==> config.mk <==
export PLATFORM = ihp-sg13g2
export DESIGN_NAME = sram_arbiter_flat
export DESIGN_NICKNAME = d
export VERILOG_FILES = /design/src/rtl/sram_arbiter_if.sv /design/src/rtl/sram_arbiter.sv /design/src/flat_wrapper.sv
export SDC_FILE = /design/constraint.sdc
export NUM_CORES = 1
export LEC_CHECK = 0
export ABC_CLOCK_PERIOD_IN_PS = 2500
export CAP_MARGIN = 30
export CELL_PAD_IN_SITES_DETAIL_PLACEMENT = 1
export CELL_PAD_IN_SITES_GLOBAL_PLACEMENT = 1
export CORE_UTILIZATION = 49
export CTS_CLUSTER_DIAMETER = 120
export CTS_CLUSTER_SIZE = 5
export DETAILED_ROUTE_END_ITERATION = 6
export DONT_BUFFER_PORTS = 1
export GPL_ROUTABILITY_DRIVEN = 0
export PLACE_DENSITY_LB_ADDON = 0.1
export SYNTH_ARGS = -nofsm -noshare
export SYNTH_HDL_FRONTEND = slang
export SYNTH_SLANG_ARGS = --single-unit
==> constraint.sdc <==
create_clock -name clk -period 2.5 [get_ports clk]
set_input_delay 0 -clock clk [delete_from_list [all_inputs] [get_ports clk]]
set_output_delay 0 -clock clk [all_outputs]
set_load 0.05 [all_outputs]
==> src/rtl/sram_arbiter_if.sv <==
// Requester-side command/response bundle for one sram_arbiter port.
// The requester drives the command; the arbiter drives ready and the response pulses.
interface sram_arbiter_if;
  logic        req_valid;
  logic        req_ready;
  logic        req_we;
  logic [22:0] req_addr;
  logic [63:0] req_wdata;
  logic        rsp_valid;
  logic        rsp_err;
  logic        wr_err;

  modport master (
    output req_valid,
    output req_we,
    output req_addr,
    output req_wdata,
    input  req_ready,
    input  rsp_valid,
    input  rsp_err,
    input  wr_err
  );

  modport slave (
    input  req_valid,
    input  req_we,
    input  req_addr,
    input  req_wdata,
    output req_ready,
    output rsp_valid,
    output rsp_err,
    output wr_err
  );
endinterface

==> src/rtl/sram_arbiter.sv <==
// Two-port round-robin arbiter feeding registered controls to a single-port 64-bit SRAM.
// Commands complete in order; read responses appear two edges after acceptance.
module sram_arbiter #(
  parameter int unsigned ROW_DEPTH = 4096
) (
  input  logic             clk,
  input  logic             rst_n,
  sram_arbiter_if.slave    p0,
  sram_arbiter_if.slave    p1,
  output logic [63:0]      rsp_rdata,
  output logic [22:0]      mem_address,
  output logic [63:0]      mem_wdata,
  output logic             mem_we,
  input  logic [63:0]      mem_rdata
);

  localparam logic [18:0] RowLimit = 19'(ROW_DEPTH);

  typedef struct packed {
    logic valid;
    logic port;
    logic is_read;
    logic err;
  } tag_t;

  logic        grant0;
  logic        grant1;
  logic        accept;
  logic        sel;
  logic [22:0] sel_addr;
  logic [63:0] sel_wdata;
  logic        sel_we;
  logic        sel_in_range;

  logic        last_grant_q, last_grant_d;
  logic [22:0] mem_address_q, mem_address_d;
  logic [63:0] mem_wdata_q, mem_wdata_d;
  logic        mem_we_q, mem_we_d;
  tag_t        tag_a_q, tag_a_d;
  tag_t        tag_b_q;

  logic        hit0;
  logic        hit1;

  // last_grant_q holds the port served most recently; on a tie the other one wins.
  always_comb begin
    grant0 = p0.req_valid && (!p1.req_valid || last_grant_q);
    grant1 = p1.req_valid && (!p0.req_valid || !last_grant_q);
  end

  assign p0.req_ready = grant0;
  assign p1.req_ready = grant1;

  always_comb begin
    accept        = grant0 || grant1;
    sel           = grant1;
    sel_addr      = sel ? p1.req_addr  : p0.req_addr;
    sel_wdata     = sel ? p1.req_wdata : p0.req_wdata;
    sel_we        = sel ? p1.req_we    : p0.req_we;
    sel_in_range  = {1'b0, sel_addr[22:5]} < RowLimit;

    last_grant_d  = last_grant_q;
    mem_address_d = mem_address_q;
    mem_wdata_d   = mem_wdata_q;
    mem_we_d      = 1'b0;
    tag_a_d       = '0;

    if (accept) begin
      last_grant_d    = sel;
      mem_address_d   = sel_addr;
      mem_wdata_d     = sel_wdata;
      // Out-of-range writes are demoted to a harmless read of the presented address.
      mem_we_d        = sel_we && sel_in_range;
      tag_a_d.valid   = 1'b1;
      tag_a_d.port    = sel;
      tag_a_d.is_read = !sel_we;
      tag_a_d.err     = !sel_in_range;
    end
  end

  always_ff @(posedge clk or negedge rst_n) begin
    if (!rst_n) begin
      last_grant_q  <= 1'b1;
      mem_address_q <= '0;
      mem_wdata_q   <= '0;
      mem_we_q      <= 1'b0;
      tag_a_q       <= '0;
      tag_b_q       <= '0;
    end else begin
      last_grant_q  <= last_grant_d;
      mem_address_q <= mem_address_d;
      mem_wdata_q   <= mem_wdata_d;
      mem_we_q      <= mem_we_d;
      tag_a_q       <= tag_a_d;
      tag_b_q       <= tag_a_q;
    end
  end

  assign mem_address = mem_address_q;
  assign mem_wdata   = mem_wdata_q;
  assign mem_we      = mem_we_q;

  // Stage B lines up with the SRAM's registered read data.
  assign hit0 = tag_b_q.valid && !tag_b_q.port;
  assign hit1 = tag_b_q.valid &&  tag_b_q.port;

  assign p0.rsp_valid = hit0 && tag_b_q.is_read;
  assign p0.rsp_err   = hit0 && tag_b_q.err;
  assign p0.wr_err    = hit0 && !tag_b_q.is_read && tag_b_q.err;
  assign p1.rsp_valid = hit1 && tag_b_q.is_read;
  assign p1.rsp_err   = hit1 && tag_b_q.err;
  assign p1.wr_err    = hit1 && !tag_b_q.is_read && tag_b_q.err;

  assign rsp_rdata = (tag_b_q.valid && tag_b_q.is_read && !tag_b_q.err) ? mem_rdata : 64'h0;

  grant_onehot_a: assert property (@(posedge clk) disable iff (!rst_n) !(grant0 && grant1));
  we_in_range_a:  assert property (@(posedge clk) disable iff (!rst_n)
                                   mem_we |-> ({1'b0, mem_address[22:5]} < RowLimit));

endmodule
==> src/flat_wrapper.sv <==
// flat-port wrapper written by rule: the top's interface ports become plain ports
module sram_arbiter_flat 
#(
  parameter int unsigned ROW_DEPTH = 4096
)
  (clk, rst_n, rsp_rdata, mem_address, mem_wdata, mem_we, mem_rdata, p0_req_valid, p0_req_we, p0_req_addr, p0_req_wdata, p0_req_ready, p0_rsp_valid, p0_rsp_err, p0_wr_err, p1_req_valid, p1_req_we, p1_req_addr, p1_req_wdata, p1_req_ready, p1_rsp_valid, p1_rsp_err, p1_wr_err);
  sram_arbiter_if p0_i ();
  sram_arbiter_if p1_i ();
  input  logic clk;
  input  logic rst_n;
  output logic [63:0] rsp_rdata;
  output logic [22:0] mem_address;
  output logic [63:0] mem_wdata;
  output logic mem_we;
  input  logic [63:0] mem_rdata;
  input wire logic [$bits(p0_i.req_valid)-1:0] p0_req_valid;
  input wire logic [$bits(p0_i.req_we)-1:0] p0_req_we;
  input wire logic [$bits(p0_i.req_addr)-1:0] p0_req_addr;
  input wire logic [$bits(p0_i.req_wdata)-1:0] p0_req_wdata;
  output wire logic [$bits(p0_i.req_ready)-1:0] p0_req_ready;
  output wire logic [$bits(p0_i.rsp_valid)-1:0] p0_rsp_valid;
  output wire logic [$bits(p0_i.rsp_err)-1:0] p0_rsp_err;
  output wire logic [$bits(p0_i.wr_err)-1:0] p0_wr_err;
  input wire logic [$bits(p1_i.req_valid)-1:0] p1_req_valid;
  input wire logic [$bits(p1_i.req_we)-1:0] p1_req_we;
  input wire logic [$bits(p1_i.req_addr)-1:0] p1_req_addr;
  input wire logic [$bits(p1_i.req_wdata)-1:0] p1_req_wdata;
  output wire logic [$bits(p1_i.req_ready)-1:0] p1_req_ready;
  output wire logic [$bits(p1_i.rsp_valid)-1:0] p1_rsp_valid;
  output wire logic [$bits(p1_i.rsp_err)-1:0] p1_rsp_err;
  output wire logic [$bits(p1_i.wr_err)-1:0] p1_wr_err;
  assign p0_i.req_valid = p0_req_valid;
  assign p0_i.req_we = p0_req_we;
  assign p0_i.req_addr = p0_req_addr;
  assign p0_i.req_wdata = p0_req_wdata;
  assign p0_req_ready = p0_i.req_ready;
  assign p0_rsp_valid = p0_i.rsp_valid;
  assign p0_rsp_err = p0_i.rsp_err;
  assign p0_wr_err = p0_i.wr_err;
  assign p1_i.req_valid = p1_req_valid;
  assign p1_i.req_we = p1_req_we;
  assign p1_i.req_addr = p1_req_addr;
  assign p1_i.req_wdata = p1_req_wdata;
  assign p1_req_ready = p1_i.req_ready;
  assign p1_rsp_valid = p1_i.rsp_valid;
  assign p1_rsp_err = p1_i.rsp_err;
  assign p1_wr_err = p1_i.wr_err;
  sram_arbiter #(.ROW_DEPTH(ROW_DEPTH)) u_core (.clk(clk), .rst_n(rst_n), .p0(p0_i), .p1(p1_i), .rsp_rdata(rsp_rdata), .mem_address(mem_address), .mem_wdata(mem_wdata), .mem_we(mem_we), .mem_rdata(mem_rdata));
endmodule
# Yosys cells after proc, flatten, opt, wreduce, memory -nomap -nowiden

Index checks and enable logic that the tools add are counted.

Shifts and indexed selects: 0
Magnitude comparators: 1
Mux-type cells: 6
Bitwise gates (word level): 0
Div/mod/pow operators: 0
Multipliers: 0
Add/subtract/negate cells: 0
Reduce and logical (&&, ||, !) cells: 26
Equal/unequal tests: 0

Operators by type and width:

| operator               | number |
|---|---|
| $mux W64               | 2 |
| $mux W23               | 1 |
| $lt A18 B13 Y1 const B | 1 |
| $logic_and A1 B1 Y1    | 15 |
| $logic_not A1 Y1       | 8 |
| $mux W4                | 1 |
| $logic_or A1 B1 Y1     | 3 |
| $mux W1                | 2 |

Logic and storage cells: 45
Flip-flop bits (word level): 97
Bits in latches: 0
Output and inout bits: 160
RAM bits: 0
Memories: 0
Bits of input ports: 244
ROM bits: 0

# Longest topological paths before layout

Gate-level depths: netlist of run 1.

Depth after elaboration: 7
Mapped depth: 6
Mapped depth without buffers: 5

# Worst setup path after synthesis of run 1

Ideal clock, no wire load.

Path kind: register to register
From: reg u_core.last_grant_q
To: reg u_core.mem_address_q[17], in the netlist u_core.mem_address[17]
Path buffers: 0
Stages on the path, launching flop included: 5
Path slack: 1608 ps
Data arrival time: 769 ps
Required time: 2377 ps
Cell sequence: dfrbpq_1 > o21ai_1 > inv_4 > mux2_1 > mux2_1

Word-level cells in the longest chain between the ends: 4

Ends and longest elaborated chain:

| item                                           | line                                   | text |
|---|---|---|
| start, declared                                | sram_arbiter.sv:35                     | `logic last_grant_q, last_grant_d;` |
| start signal, assigned                         | sram_arbiter.sv:90                     | `last_grant_q <= last_grant_d;` |
| $logic_not A1 Y1 (*)                           | sram_arbiter.sv:48                     | `grant1 = p1.req_valid && (!p0.req_valid \|\| !last_grant_q);` |
| $logic_or A1 B1 Y1 (*)                         | sram_arbiter.sv:48                     |  |
| $logic_and A1 B1 Y1 (*)                        | sram_arbiter.sv:48                     |  |
| named net p1_req_ready                         | flat_wrapper.sv:28                     | `output wire logic [$bits(p1_i.req_ready)-1:0] p1_req_ready;` |
| $mux W23 or $logic_or A1 B1 Y1 (tied branches) | sram_arbiter.sv:57, sram_arbiter.sv:55 |  |
| end signal, assigned                           | sram_arbiter.sv:91                     | `mem_address_q <= mem_address_d;` |
| end, declared                                  | sram_arbiter.sv:36                     | `logic [22:0] mem_address_q, mem_address_d;` |

Mark *: on every way through the listed nets, which the timed path passes. The rest lies on a longest branch.
A chain may end at the register's enable or synchronous reset.

# Worst setup path after layout of run 1

From: reg u_core.tag_b_q[1] in the netlist's numbering
To: out rsp_rdata[62]

Word-level cells in the longest chain between the ends: 3

Ends and longest elaborated chain:

| item                              | line                | text |
|---|---|---|
| start, declared                   | sram_arbiter.sv:40  | `tag_t tag_b_q;` |
| start signal, assigned            | sram_arbiter.sv:95  | `tag_b_q <= tag_a_q;` |
| $logic_and A1 B1 Y1 (2 in series) | sram_arbiter.sv:114 | `assign rsp_rdata = (tag_b_q.valid && tag_b_q.is_read && !tag_b_q.err) ? mem_rdata : 64'h0;` |
| $mux W64                          | sram_arbiter.sv:114 |  |
| end, declared                     | flat_wrapper.sv:11  | `output logic [63:0] rsp_rdata;` |

Every way passes these cells.

==> results of run 1 <==
[state kept, by name, indices dropped and copies added (netlist names)]
signal / cells
u_core.mem_wdata: 64
u_core.mem_we: 1
u_core.tag_b_q: 4
u_core.tag_a_q: 4
u_core.last_grant_q: 1
u_core.mem_address: 23
[cell usage in the layout (no fill, tap or decap), types with 2 or more instances in the layout]
master                  n
sg13g2_buf_1           45
sg13g2_mux2_1          13
sg13g2_nand2_1          4
sg13g2_nor2_1          85
sg13g2_nand2b_1        82
sg13g2_nor3_1           3
sg13g2_or4_1            2
sg13g2_buf_16          18
sg13g2_and2_1          65
sg13g2_a221oi_1        81
sg13g2_o21ai_1         83
sg13g2_inv_4            2
sg13g2_a21oi_1          2
sg13g2_dfrbpq_1        97
sg13g2_inv_1           98
sg13g2_dlygate4sd3_1  183
[cell usage after synthesis (all sizes together)]
master  count
a21oi       2
a221oi     81
and2       65
and3        2
buf        52
dfrbpq     97
inv        85
mux2       13
nand2       4
nand2b     82
nand3       1
nand4       1
nor2       85
nor2b       1
nor3        3
o21ai      83
or4         2
[through the flow]
stage	util	setup WS (ns)	cell area (sq um)	std cells
floorplan	-	1.61	9960	659
global placement	0.495	0.845	9830	653
detailed placement	0.495	0.660	9830	653
CTS	0.651	0.334	12900	824
global route	0.692	0.0977	13700	870
finish	0.692	0.314	13700	870
[final timing paths]
check	start	to	slack [ns]	cells after the start
max in group asynchronous	rst_n	u_core.mem_wdata[33]	1.94	3
min in group clk	p1_req_valid	u_core.last_grant_q	0.01	2
setup / recovery	u_core.tag_b_q[1]	rsp_rdata[62]	0.31	10
hold reg to reg	u_core.tag_a_q[2]	u_core.tag_b_q[2]	0.19	0
setup reg to reg	u_core.last_grant_q	u_core.mem_wdata[60]	0.73	7
hold / removal	rst_n	u_core.mem_wdata[15]	-0.04	1
[routing by layer]
metal | up-vias | global-route usage | wire length [microns]
Metal5 | - | 0 | 0
Metal3 | 241 | 0.198 | 14800
Metal2 | 3077 | 0.352 | 20200
Metal1 | 2725 | - | -
Metal4 | 0 | 0.00546 | 1930
[final cells by class]
| class | instances | area [sq um] | share of cell area |
|---|---|---|---|
| Inverter | 85 | 474 | 0.0345 |
| Clock inverter | 15 | 81.6 | 0.00594 |
| Multi-Input combinational cell | 425 | 4270 | 0.311 |
| Sequential cell | 97 | 4750 | 0.346 |
| Clock buffer | 17 | 749 | 0.0545 |
| Timing Repair Buffer | 231 | 3410 | 0.248 |
[where the power goes]
group / switching (mW) / internal, mW
clock: 0.500 / 0.975
sequential: 0.421 / 2.29
combinational: 0.374 / 0.426
total: 1.30 / 3.69
[cell families (layout without fill, tap and decap cells)]
kind of cell	Yosys count	count (layout)	synth area share
simple gates	246	246	0.210
mux	13	13	0.0237
flops	97	97	0.477
compound gates	166	166	0.196
buf+inv	137	348	0.0937
[what timing repair did]
| action | in CTS | in global routing |
|---|---|---|
| setup buffers | 0 | 0 |
| endpoints found under the setup margin | 0 | 0 |
| hold buffers | 139 | 46 |
| hold endpoints to repair | 188 | 56 |
==> summary by stage, run 1 <==
Timing
Across the routed clock network, the largest skew measured is 0.00931 ns. The tightest slew margin relative to the limit is 0.709. The final hold slack is -0.0362 ns.

The final-report max-slew violation count came to 0. Setup repair after global routing left no endpoint under its margin. The number of endpoints with negative hold slack in the final report is 20. The period utilization is 0.875. The number of max-fanout violations in the final report is 3. The final critical path time including I/O delays and setup is approximately 2.2 ns.

The measured slew at the worst slew-check pin is 0.730 ns. The count of endpoints failing setup in the final report is 0. Timing would allow up to 0.457 GHz. After routing, the total negative slack on setup checks comes to 0 ns.

Floorplan
The cell row count is 37. For this configuration, the core starts out at a cell density of 0.501. The full die area is approximately 0.032 sq mm. The die height is about 180 microns. The core outline area is 0.0199 sq mm.

The I/O pin total is roughly 400. The x dimension of the die is about 180 microns. Across the placement rows, the number of tap cells is 0.

Critical path
The worst setup path is launched from a register. The element type at the critical path end is an output pin. Walking the worst path, the cells encountered are nand2_1 > nor2_1 > buf_2 > buf_1 > buf_1 > buf_1 > buf_1 > buf_1 > buf_1 > and2_1. The number of buffers and inverters on the critical path is 7. The critical path's slowest cell is sg13g2_and2_1.

The data arrival time of the critical path is between 2 and 2.5 ns. Data on the critical path is required at its endpoint by 2.50 ns. The delay of the slowest cell on the worst path is around 0.28 ns.

The critical path in this run is classified as register to output pin. The cell with the most instances on the worst path is sg13g2_buf_1. The maximum net fanout on the critical path is 8. The cell family contributing the most delay on the critical path is buffers and inverters.

Clocking
The H-tree generated during clock tree synthesis spans 4 levels. The clock root buffer is sg13g2_buf_8. The clock reaches the later pin of the worst-skew pair after about 0.30 ns. Clock-pin slew was measured on the worst setup and hold paths at about 0.03 ns. The CTS tree is done.

The number of buffers created by CTS is 17. The clock passes through at most 2 buffers. After clock tree synthesis, the repair step resized 0 gates. The clock drives slightly below 100 sinks.

Drt
In this run the remaining antenna-violating nets after routing total 0. The wire length per cell is approximately 42 microns. The detailed router finished its first iteration with just under 600 violations. Summing over every cut layer, the via total after detailed routing is ~6000. The per-cell via count in the routed design is 6.95.

The final layout contains routed wiring with a total length of 36900 microns. The number of design rule violations left after detail routing is 0. The length of the first detailed-routing pass in iterations is 5.

Outcome
The flow ran to the end, but the final reports show violations. The checks that failed: hold timing, fanout limit.

GRT
The first-pass GRT wire length is between 40000 and 50000 microns. The number of global-route vias before repair is ~5800. The number of antenna violations at the first check in global routing is 0. Summed over all layers, the global routing overflow is 0. The total track usage is 0.134. The maximum number of pins on one net before global-route repair is approximately 170.

Final layout
The final layout net count is between 1000 and 1500. The fraction of final layout cells with drive strength greater than 1 is 0.0264. The number of antenna diodes in the final layout is 0. The layout has 1199 filler cells. Relative to the synthesized area, the layout overhead comes to 38.0%.

Worst hold path
The tightest min-delay check is of the input port to async pin type.

Synthesis
When the netlist entered floorplanning its net count stood at about 900. Synthesis produced around 660 cells. The synthesis warning total is 1. The cell accounting for the most synthesized area is sg13g2_dfrbpq_1.

The share of synthesized area in the top cell type comes to 0.477. For this run, the register share of the synthesized area comes to 0.477. Averaged over all synthesized cells, the footprint is 15.1 sq um.

The number of synthesized register bits is between 90 and 100. The mapped cell area is about 0.010 sq mm. By area the synthesized netlist is led by sg13g2_dfrbpq_1 48%, sg13g2_a221oi_1 12%, sg13g2_o21ai_1 7.6%.

The number of distinct standard cells referenced by the synthesized netlist is 22.

Placement
The count of buffers added on input and output ports is 0. Detailed placement ended at an HPWL of approximately 23000 microns.

Pwr
Summed over all cells, the static leakage comes to between 400 and 500 nW. Overall power consumption after layout is estimated at between 4 and 5 mW. The peak supply drop is between 10 and 15 mV. The power per unit of standard cell area is roughly 360 mW/mm^2.

Job
The count of max-cap constraint violations is 0.
Power figures use the tool's default switching activity.
==> run 2, diff against run 1 <==
--- a/config.mk
+++ b/config.mk
@@ -15,6 +15,7 @@
 export DETAILED_ROUTE_END_ITERATION = 6
 export DONT_BUFFER_PORTS = 1
 export GPL_ROUTABILITY_DRIVEN = 0
+export GPL_TIMING_DRIVEN = 0
 export PLACE_DENSITY_LB_ADDON = 0.1
 export SYNTH_ARGS = -nofsm -noshare
 export SYNTH_HDL_FRONTEND = slang
==> summary by stage, run 2 (synthesized netlist as in run 1, its figures left out) <==
Clocking
The number of clock sinks came to 97 (unchanged). The clock slew seen by the registers of the worst setup and hold paths came to 0.03 ns (about the same). The number of buffers created by CTS is 17 (unchanged).

The CTS tree is done. The clock latency at the later pin of the worst-skew pair was 0.30 ns (about the same). The CTS H-tree depth is 4 (unchanged).

The tree is rooted in a sg13g2_buf_8. The maximum buffer depth of the clock tree is 2 (unchanged). The buffer count from post-CTS setup fixing is 0 (unchanged).

Critical path
The worst reg-to-reg setup slack is 0.61 ns (-0.12 ns). The data arrival time of the critical path is 2.06 ns (-0.13 ns). The worst setup path is launched from a register. The slowest stage of the critical path is the sg13g2_dlygate4sd3_1 cell. The delay of the slowest cell on the worst path is 0.44 ns (+0.16 ns).

The maximum net fanout on the critical path is 8 (unchanged). The required time of the critical path came to 2.67 ns (+0.17 ns). The startpoint-to-endpoint class of the critical path is register to register.

The element type at the critical path end is a register. The cell with the most instances on the worst path is sg13g2_dlygate4sd3_1. The signal on the critical path passes through o21ai_1 > inv_4 > buf_1 > nand3_1 > dlygate4sd3_1 > nand2_1 > dlygate4sd3_1.

Drt
The per-cell via count in the routed design came to 7.29 (+5.0%). The final wirelength is 43000 microns (+16%). The post-detailed-route count of antenna-violating nets came to 0 (unchanged).

The number of design rule violations left after detail routing is 0 (unchanged). The length of the first detailed-routing pass in iterations came to 5 (unchanged). The routed via count is 6780 (+12%). The violation count after the first detailed-routing iteration is 662 (+13%). The wire length per cell was 46.2 microns (+8.9%).

GRT
The total grt overflow is 0 (unchanged). The first-pass GRT wire length is 54500 microns (+15%). The maximum number of pins on one net before global-route repair is 98 (-41%).

The number of global-route vias before repair is 6255 (+8.7%). The total track usage came to 0.158 (+0.0233). The number of antenna violations at the first check in global routing is 0 (unchanged).

Final layout
The signed area change from the synthesized netlist to the final layout is 43.0%. The flip-flop count of the largest register, all copies and words added is 64 (unchanged). The count of antenna diodes in the layout is 0 (unchanged). The post-layout instance count excluding filler cells is 930 (+6.9%). The final layout net count is 1161 (+5.4%).

The fraction of final layout cells with drive strength greater than 1 is 0.0591 (+0.0327). The finished layout cell area is 0.0142 sq mm (+3.6%). The top cell types in the final layout, fill and taps aside, are 185 x sg13g2_dlygate4sd3_1, 98 x sg13g2_inv_1, 97 x sg13g2_dfrbpq_1. The most common library cell in the layout ignoring fill and taps is sg13g2_dlygate4sd3_1.

Timing
The maximum clock skew at final layout was 0.00469 ns (-0.00462 ns). The final-report max-slew violation count was 0 (unchanged). The final critical path time including I/O delays and setup was 1.89 ns (-0.300 ns). Setup repair after global routing left no endpoint under its margin.

The period utilization is 0.755 (-0.120). The count of endpoints failing setup in the final report is 0 (unchanged). The setup TNS is 0 ns (unchanged).

The top achievable clock speed is 0.530 GHz (+16%). The measured slew at the worst slew-check pin is 0.740 ns (+0.00991 ns). The tightest slew margin relative to the limit is 0.705 (-0.00395). The number of endpoints with negative hold slack in the final report is 0 (-100%). The number of max-fanout violations in the final report is 2 (-1).

Pwr
The power per unit of standard cell area was 358 mW/mm^2 (-1.2%). The total leakage power is 380 nW (-9.3%). The peak supply drop is 4.18 mV (-61%).

Outcome
The final reports fail on fanout limit. The flow ran to the end, but the final reports show violations.

Worst hold path
The kind of path behind the tightest hold check is input port to output pin.

Placement
The placed instance area was 0.0103 sq mm (+4.7%). The sum of net half-perimeters after detailed placement is 26500 microns (+14%). The number of input and output port buffers inserted is 0 (unchanged).

The cell count after placement was 706 (+8.1%).

Floorplan
The number of well-tap cells placed is 0 (unchanged). The full die area is 0.0315 sq mm (unchanged). The starting density of the core was 0.501 (unchanged). The cell row count is 37 (unchanged). The core outline area is 0.0199 sq mm (unchanged). The I/O pin total is 404 (unchanged). The die height came to 178 microns (unchanged).

The x dimension of the die is 178 microns (unchanged).

Job
The count of max-cap constraint violations is 0 (unchanged).
## run 2: routing by layer
metal / global-route usage / vias up / wire, microns
Metal3: 0.225 / 440 / 17000
Metal5: 0 / - / 42
Metal4: 0.0102 / 10 / 3610
Metal1: - / 2837 / -
Metal2: 0.419 / 3493 / 22300
## run 2: worst paths after layout
path                                           from              endpoint  cells after the start
worst max-delay path            u_core.last_grant_q         u_core.mem_we                      7
worst min-delay path                  mem_rdata[11]         rsp_rdata[11]                      1
worst max register to register  u_core.last_grant_q         u_core.mem_we                      7
worst min register to register    u_core.tag_a_q[2]     u_core.tag_b_q[2]                      0
max in group asynchronous                     rst_n   u_core.mem_wdata[0]                      2
min in group asynchronous                     rst_n  u_core.mem_wdata[33]                      2
## run 2: timing repair
item                      in CTS  in global routing
hold endpoints to repair     189                115
hold buffers                 149                 37
gates resized for setup        0                  0
## run 2: final cells by class
class / instances / area (sq um)
fill: 1217 / 5630
sequential: 97 / 4750
multi-input combinational: 425 / 4270
timing repair buffer: 239 / 3450
clock buffer: 17 / 749
inverter: 85 / 474
buffer: 52 / 459
clock inverter: 15 / 81.6
## run 2: critical path: cells and delay by family, from the launching register on
family	cells	cell delay [ns]
DFF	1	0.20
and+or+nand+nor	2	0.19
AOI/OAI and AO/OA	1	0.16
buffers and inverters	4	1.22
## run 2: stage by stage
stage / power [mW] / utilization / hold slack (ns) / worst slack [ns]
final: 5.10 / 0.717 / 0.169 / 0.614
after global routing: 5.23 / 0.717 / 0.173 / 0.553
after CTS: 4.93 / 0.683 / -0.179 / 0.696
after detailed placement: 3.22 / 0.518 / 0.118 / 1.02
after global placement: 3.16 / 0.501 / 0.101 / 1.51
after floorplan: 3.04 / - / 0.0967 / 1.61
## run 2: where the power goes
part | internal, mW | total (mW) | switching, mW
Combinational | 0.452 | 0.899 | 0.447
Clock | 0.976 | 1.49 | 0.512
Sequential | 2.29 | 2.71 | 0.425
Total | 3.71 | 5.10 | 1.38
==> run 3, diff against run 2 <==
--- a/config.mk
+++ b/config.mk
@@ -5,11 +5,12 @@
 export SDC_FILE = /design/constraint.sdc
 export NUM_CORES = 1
 export LEC_CHECK = 0
-export ABC_CLOCK_PERIOD_IN_PS = 2500
+export ABC_AREA = 1
+export ABC_CLOCK_PERIOD_IN_PS = 1700
 export CAP_MARGIN = 30
 export CELL_PAD_IN_SITES_DETAIL_PLACEMENT = 1
 export CELL_PAD_IN_SITES_GLOBAL_PLACEMENT = 1
-export CORE_UTILIZATION = 49
+export CORE_UTILIZATION = 40
 export CTS_CLUSTER_DIAMETER = 120
 export CTS_CLUSTER_SIZE = 5
 export DETAILED_ROUTE_END_ITERATION = 6
==> constraint.sdc (replaced) <==
create_clock -name clk -period 1.7 [get_ports clk]
set_input_delay 0 -clock clk [delete_from_list [all_inputs] [get_ports clk]]
set_output_delay 0 -clock clk [all_outputs]
set_load 0.05 [all_outputs]
==> summary by stage, run 3 <==
Outcome
The flow ran to the end, but the final reports show violations. The checks that failed: fanout limit.

GRT
The Metal2 track utilization from global routing is 0.303 (-0.116). The total track usage is 0.121 (-0.0364). The routing usage on Metal4 is 0.00449 (-0.00571).

The global routing stage identified its most utilized layer as Metal2. The maximum number of pins on one net before global-route repair is 98 (unchanged). The total grt overflow came to 0 (unchanged). The first-pass GRT wire length is 46100 microns (-15%). The Metal3 demand-to-capacity share in global routing is 0.190 (-0.0350).

The number of global-route vias before repair came to 5388 (-14%). The number of antenna violations at the first check in global routing is 0 (unchanged).

Clocking
The maximum buffer depth of the clock tree came to 2 (unchanged). The number of clock sinks is 97 (unchanged). TritonCTS built the clock tree. The buffer count from post-CTS setup fixing is 0 (unchanged).

The clock latency at the later pin of the worst-skew pair is 0.31 ns (about the same). The clock slew seen by the registers of the worst setup and hold paths was 0.03 ns (about the same). The CTS H-tree depth is 4 (unchanged). CTS placed an instance of sg13g2_buf_8 at the clock tree root. The number of buffers created by CTS is 17 (unchanged).

Timing
The top achievable clock speed is roughly 0.6 GHz. The post-layout worst setup margin came to 0.0428 ns (-0.571 ns). The number of max-fanout violations in the final report came to 2 (unchanged).

The count of endpoints failing setup in the final report is 0 (unchanged). The number of endpoints with negative hold slack in the final report is 0 (unchanged). The measured slew at the worst slew-check pin is 0.726 ns (-0.0143 ns). The period utilization is 0.975. The tightest slew margin relative to the limit was 0.711 (+0.00571). The final hold slack was 0.00897 ns (-0.160 ns). The clock period could shrink to roughly 1.7 ns. The maximum clock skew at final layout is 0.0127 ns (+0.00796 ns). The final-report max-slew violation count came to 0 (unchanged).

Synthesis
The synthesis warning total is 1 (unchanged). The post-synthesis share of cell area spent on xor and xnor gates is 0 (unchanged). The area fraction in compound gates after synthesis is 0.167 (-0.0285). The portion of synthesized cell area occupied by the leading cell type is 0.515 (+0.0375). The mapped cell area is 0.00923 sq mm (-7.3%). sg13g2_dfrbpq_1 is the most common cell in the netlist. The cell accounting for the most synthesized area is sg13g2_dfrbpq_1.

The sequential fraction of the synthesis area was 0.515 (+0.0375). The number of distinct standard cells referenced by the synthesized netlist came to 20 (-9.1%). The portion of netlist area occupied by mux cells came to 0.00590 (-0.0178). By area, the combinational part of the netlist is dominated by simple AND/OR/NAND/NOR gates. The cell count after synthesis is 594 (-9.9%). The number of nets in the synthesized netlist is 838 (-7.2%). After synthesis, the cell types taking the most area are sg13g2_dfrbpq_1 51%, sg13g2_a21oi_1 8.5%, sg13g2_o21ai_1 8.3%. The area share of and/or/nand/nor cells after synthesis came to 0.232 (+0.0216). The number of synthesized register bits was 97 (unchanged). Counting instances in the post-synthesis netlist gives the leading cell types as 97 x sg13g2_dfrbpq_1, 88 x sg13g2_nand2_1, 88 x sg13g2_nor2_1. The mean instance size in the synthesized netlist was 15.5 sq um (+2.9%). The dominant synthesized flop cell is sg13g2_dfrbpq_1.

Drt
The violation count after the first detailed-routing iteration is 420 (-37%). The wire length per cell is 43.5 microns (-5.9%). The routed via count is 5515 (-19%).

The post-detailed-route count of antenna-violating nets is 0 (unchanged). The length of the first detailed-routing pass in iterations is 4 (-1). The final wirelength is 37000 microns (-14%). The number of design rule violations left after detail routing is 0 (unchanged). The per-cell via count in the routed design was 6.48 (-11%).

Final layout
The top cell types in the final layout, fill and taps aside, are 178 x sg13g2_dlygate4sd3_1, 97 x sg13g2_dfrbpq_1, 88 x sg13g2_nand2_1, 88 x sg13g2_nor2_1, 86 x sg13g2_a21oi_1. The flip-flop count of the largest register, all copies and words added was 64 (unchanged). The register area is 0.00475 sq mm (unchanged).

From synthesis to final layout, the design area changed by 44.7%. The most common library cell in the layout ignoring fill and taps is sg13g2_dlygate4sd3_1. The filler cell count in the final layout is 1423 (+17%).

The count of antenna diodes in the layout is 0 (unchanged). The footprint of the multi-input gates is 0.00373 sq mm (-13%). The fraction of final layout cells with drive strength greater than 1 is 0.0705 (+0.0114). The final layout net count is 1082 (-6.8%).

Floorplan
The cell row count is 39 (+5.4%). The die height came to 187 microns (+5.3%). The starting density of the core is 0.414 (-0.0869). The core outline area is 0.0223 sq mm (+12%).

The x dimension of the die is 187 microns (+5.3%). The I/O pin total is 404 (unchanged). The full die area is 0.0349 sq mm (+11%).

The number of well-tap cells placed is 0 (unchanged).

Critical path
The most numerous cell type found on the critical path is sg13g2_buf_1. The critical path's slowest cell is sg13g2_dlygate4sd3_1. The delay of the slowest cell on the worst path is 0.43 ns (about the same). By startpoint and endpoint, the worst setup path is classified as input port to register. Walking the worst path, the cells encountered are dlygate4sd3_1 > nor2_2 > buf_4 > buf_1 > buf_1 > buf_1 > nand2_1 > o21ai_1 > dlygate4sd3_1. The maximum net fanout on the critical path is 8 (unchanged). STA classifies the critical path startpoint as an input port. The required time of the critical path is 1.88 ns (-0.79 ns). The element type at the critical path end is a register.

The data arrival time of the critical path was 1.84 ns (-0.22 ns).

Pwr
The switching part of the total power came to 0.261 (-0.0110). The part of the total power dissipated in the clock network is 0.301 (+0.009). The combinational share of power is 0.152 (-0.024). The peak supply drop was 8.87 mV (+110%).

The final total power was 7.29 mW (+43%). The power share of the sequential group is 0.548 (+0.016). The switching power is 1.90 mW (+37%). The total leakage power is 599 nW (+58%).

The internal power component was 5.39 mW (+45%). The power per unit of standard cell area is 546 mW/mm^2 (+53%).

Worst hold path
The kind of path behind the tightest hold check is input port to register.

Placement
The number of input and output port buffers inserted is 0 (unchanged). The post-place setup slack is -0.0977 ns (-1.12 ns). The sum of net half-perimeters after detailed placement is 23800 microns (-10%).

Job
The count of max-cap constraint violations is 0 (unchanged).
run 3: changes by cell type after synthesis, moves of 4 or more:
cell / delta
sg13g2_a21oi_1: +84
sg13g2_a221oi_1: -81
sg13g2_and2_1: -65
sg13g2_buf_1: +5
sg13g2_buf_2: -30
sg13g2_buf_8: +17
sg13g2_inv_1: -71
sg13g2_mux2_1: -10
sg13g2_nand2_1: +84
sg13g2_nand2_2: +9
sg13g2_nand2b_1: -82
sg13g2_nand3_1: +4
sg13g2_nor2_2: +4
sg13g2_nor2b_1: +65
run 3: final timing paths:
path | start | end | slack [ns] | cells past startpoint
worst max-delay path | p0_req_valid | u_core.mem_address[2] | 0.04 | 9
worst min-delay path | p1_req_valid | u_core.tag_a_q[0] | 0.009 | 4
worst max register to register | u_core.last_grant_q | u_core.mem_address[2] | 0.14 | 9
worst min register to register | u_core.tag_a_q[0] | u_core.tag_b_q[0] | 0.19 | 0
max in group asynchronous | rst_n | u_core.mem_wdata[4] | 1.17 | 2
min in group asynchronous | rst_n | u_core.mem_wdata[34] | 0.44 | 2
run 3: worst max-delay path, delay by kind of cell:
family                 cells  cell delay (ns)
AO/OA/AOI/OAI              1             0.10
buffers and inverters      6             1.53
AND/OR/NAND/NOR            2             0.23
run 3: kinds of logic after synthesis:
group	after synthesis
AND/OR/NAND/NOR	266
buffers and inverters	58
multiplexers	3
flip-flops	97
AO/OA/AOI/OAI	170
run 3: per-layer routing:
layer	wire length, microns	vias to the layer above
Metal5	1	-
Metal4	1230	2
Metal3	16000	188
Metal2	19800	2794
Metal1	-	2531
run 3: cell type report:
| class | count | area share |
|---|---|---|
| timing repair buffer | 225 | 0.246 |
| inverter | 13 | 0.00571 |
| sequential | 97 | 0.356 |
| buffer | 45 | 0.0501 |
| clock inverter | 15 | 0.00611 |
| clock buffer | 17 | 0.0561 |
| multi-input combinational | 439 | 0.280 |
run 3: power groups by stage:
stage	sequential, mW	combinational (mW)	clock [mW]
floorplan	3.93	0.523	0
global placement	4.01	0.609	0
detailed placement	4.01	0.668	0
CTS	3.99	0.940	2.19
global route	4.01	1.19	2.30
finish	3.99	1.11	2.19
run 3: timing repair:
item,CTS,global route
setup endpoints to repair,8,10
hold endpoints to repair,189,140
hold buffers,134,45
gates resized for setup,1,2
run 3: metrics by stage:
stage	cells	TNS (ns)	area, sq um	utilization
after floorplan	594	0	9230	-
after global placement	594	0	9230	0.414
after detailed placement	634	-0.579	9520	0.427
after CTS	800	0	12500	0.563
after global routing	851	-0.0258	13400	0.599
final	851	0	13400	0.599
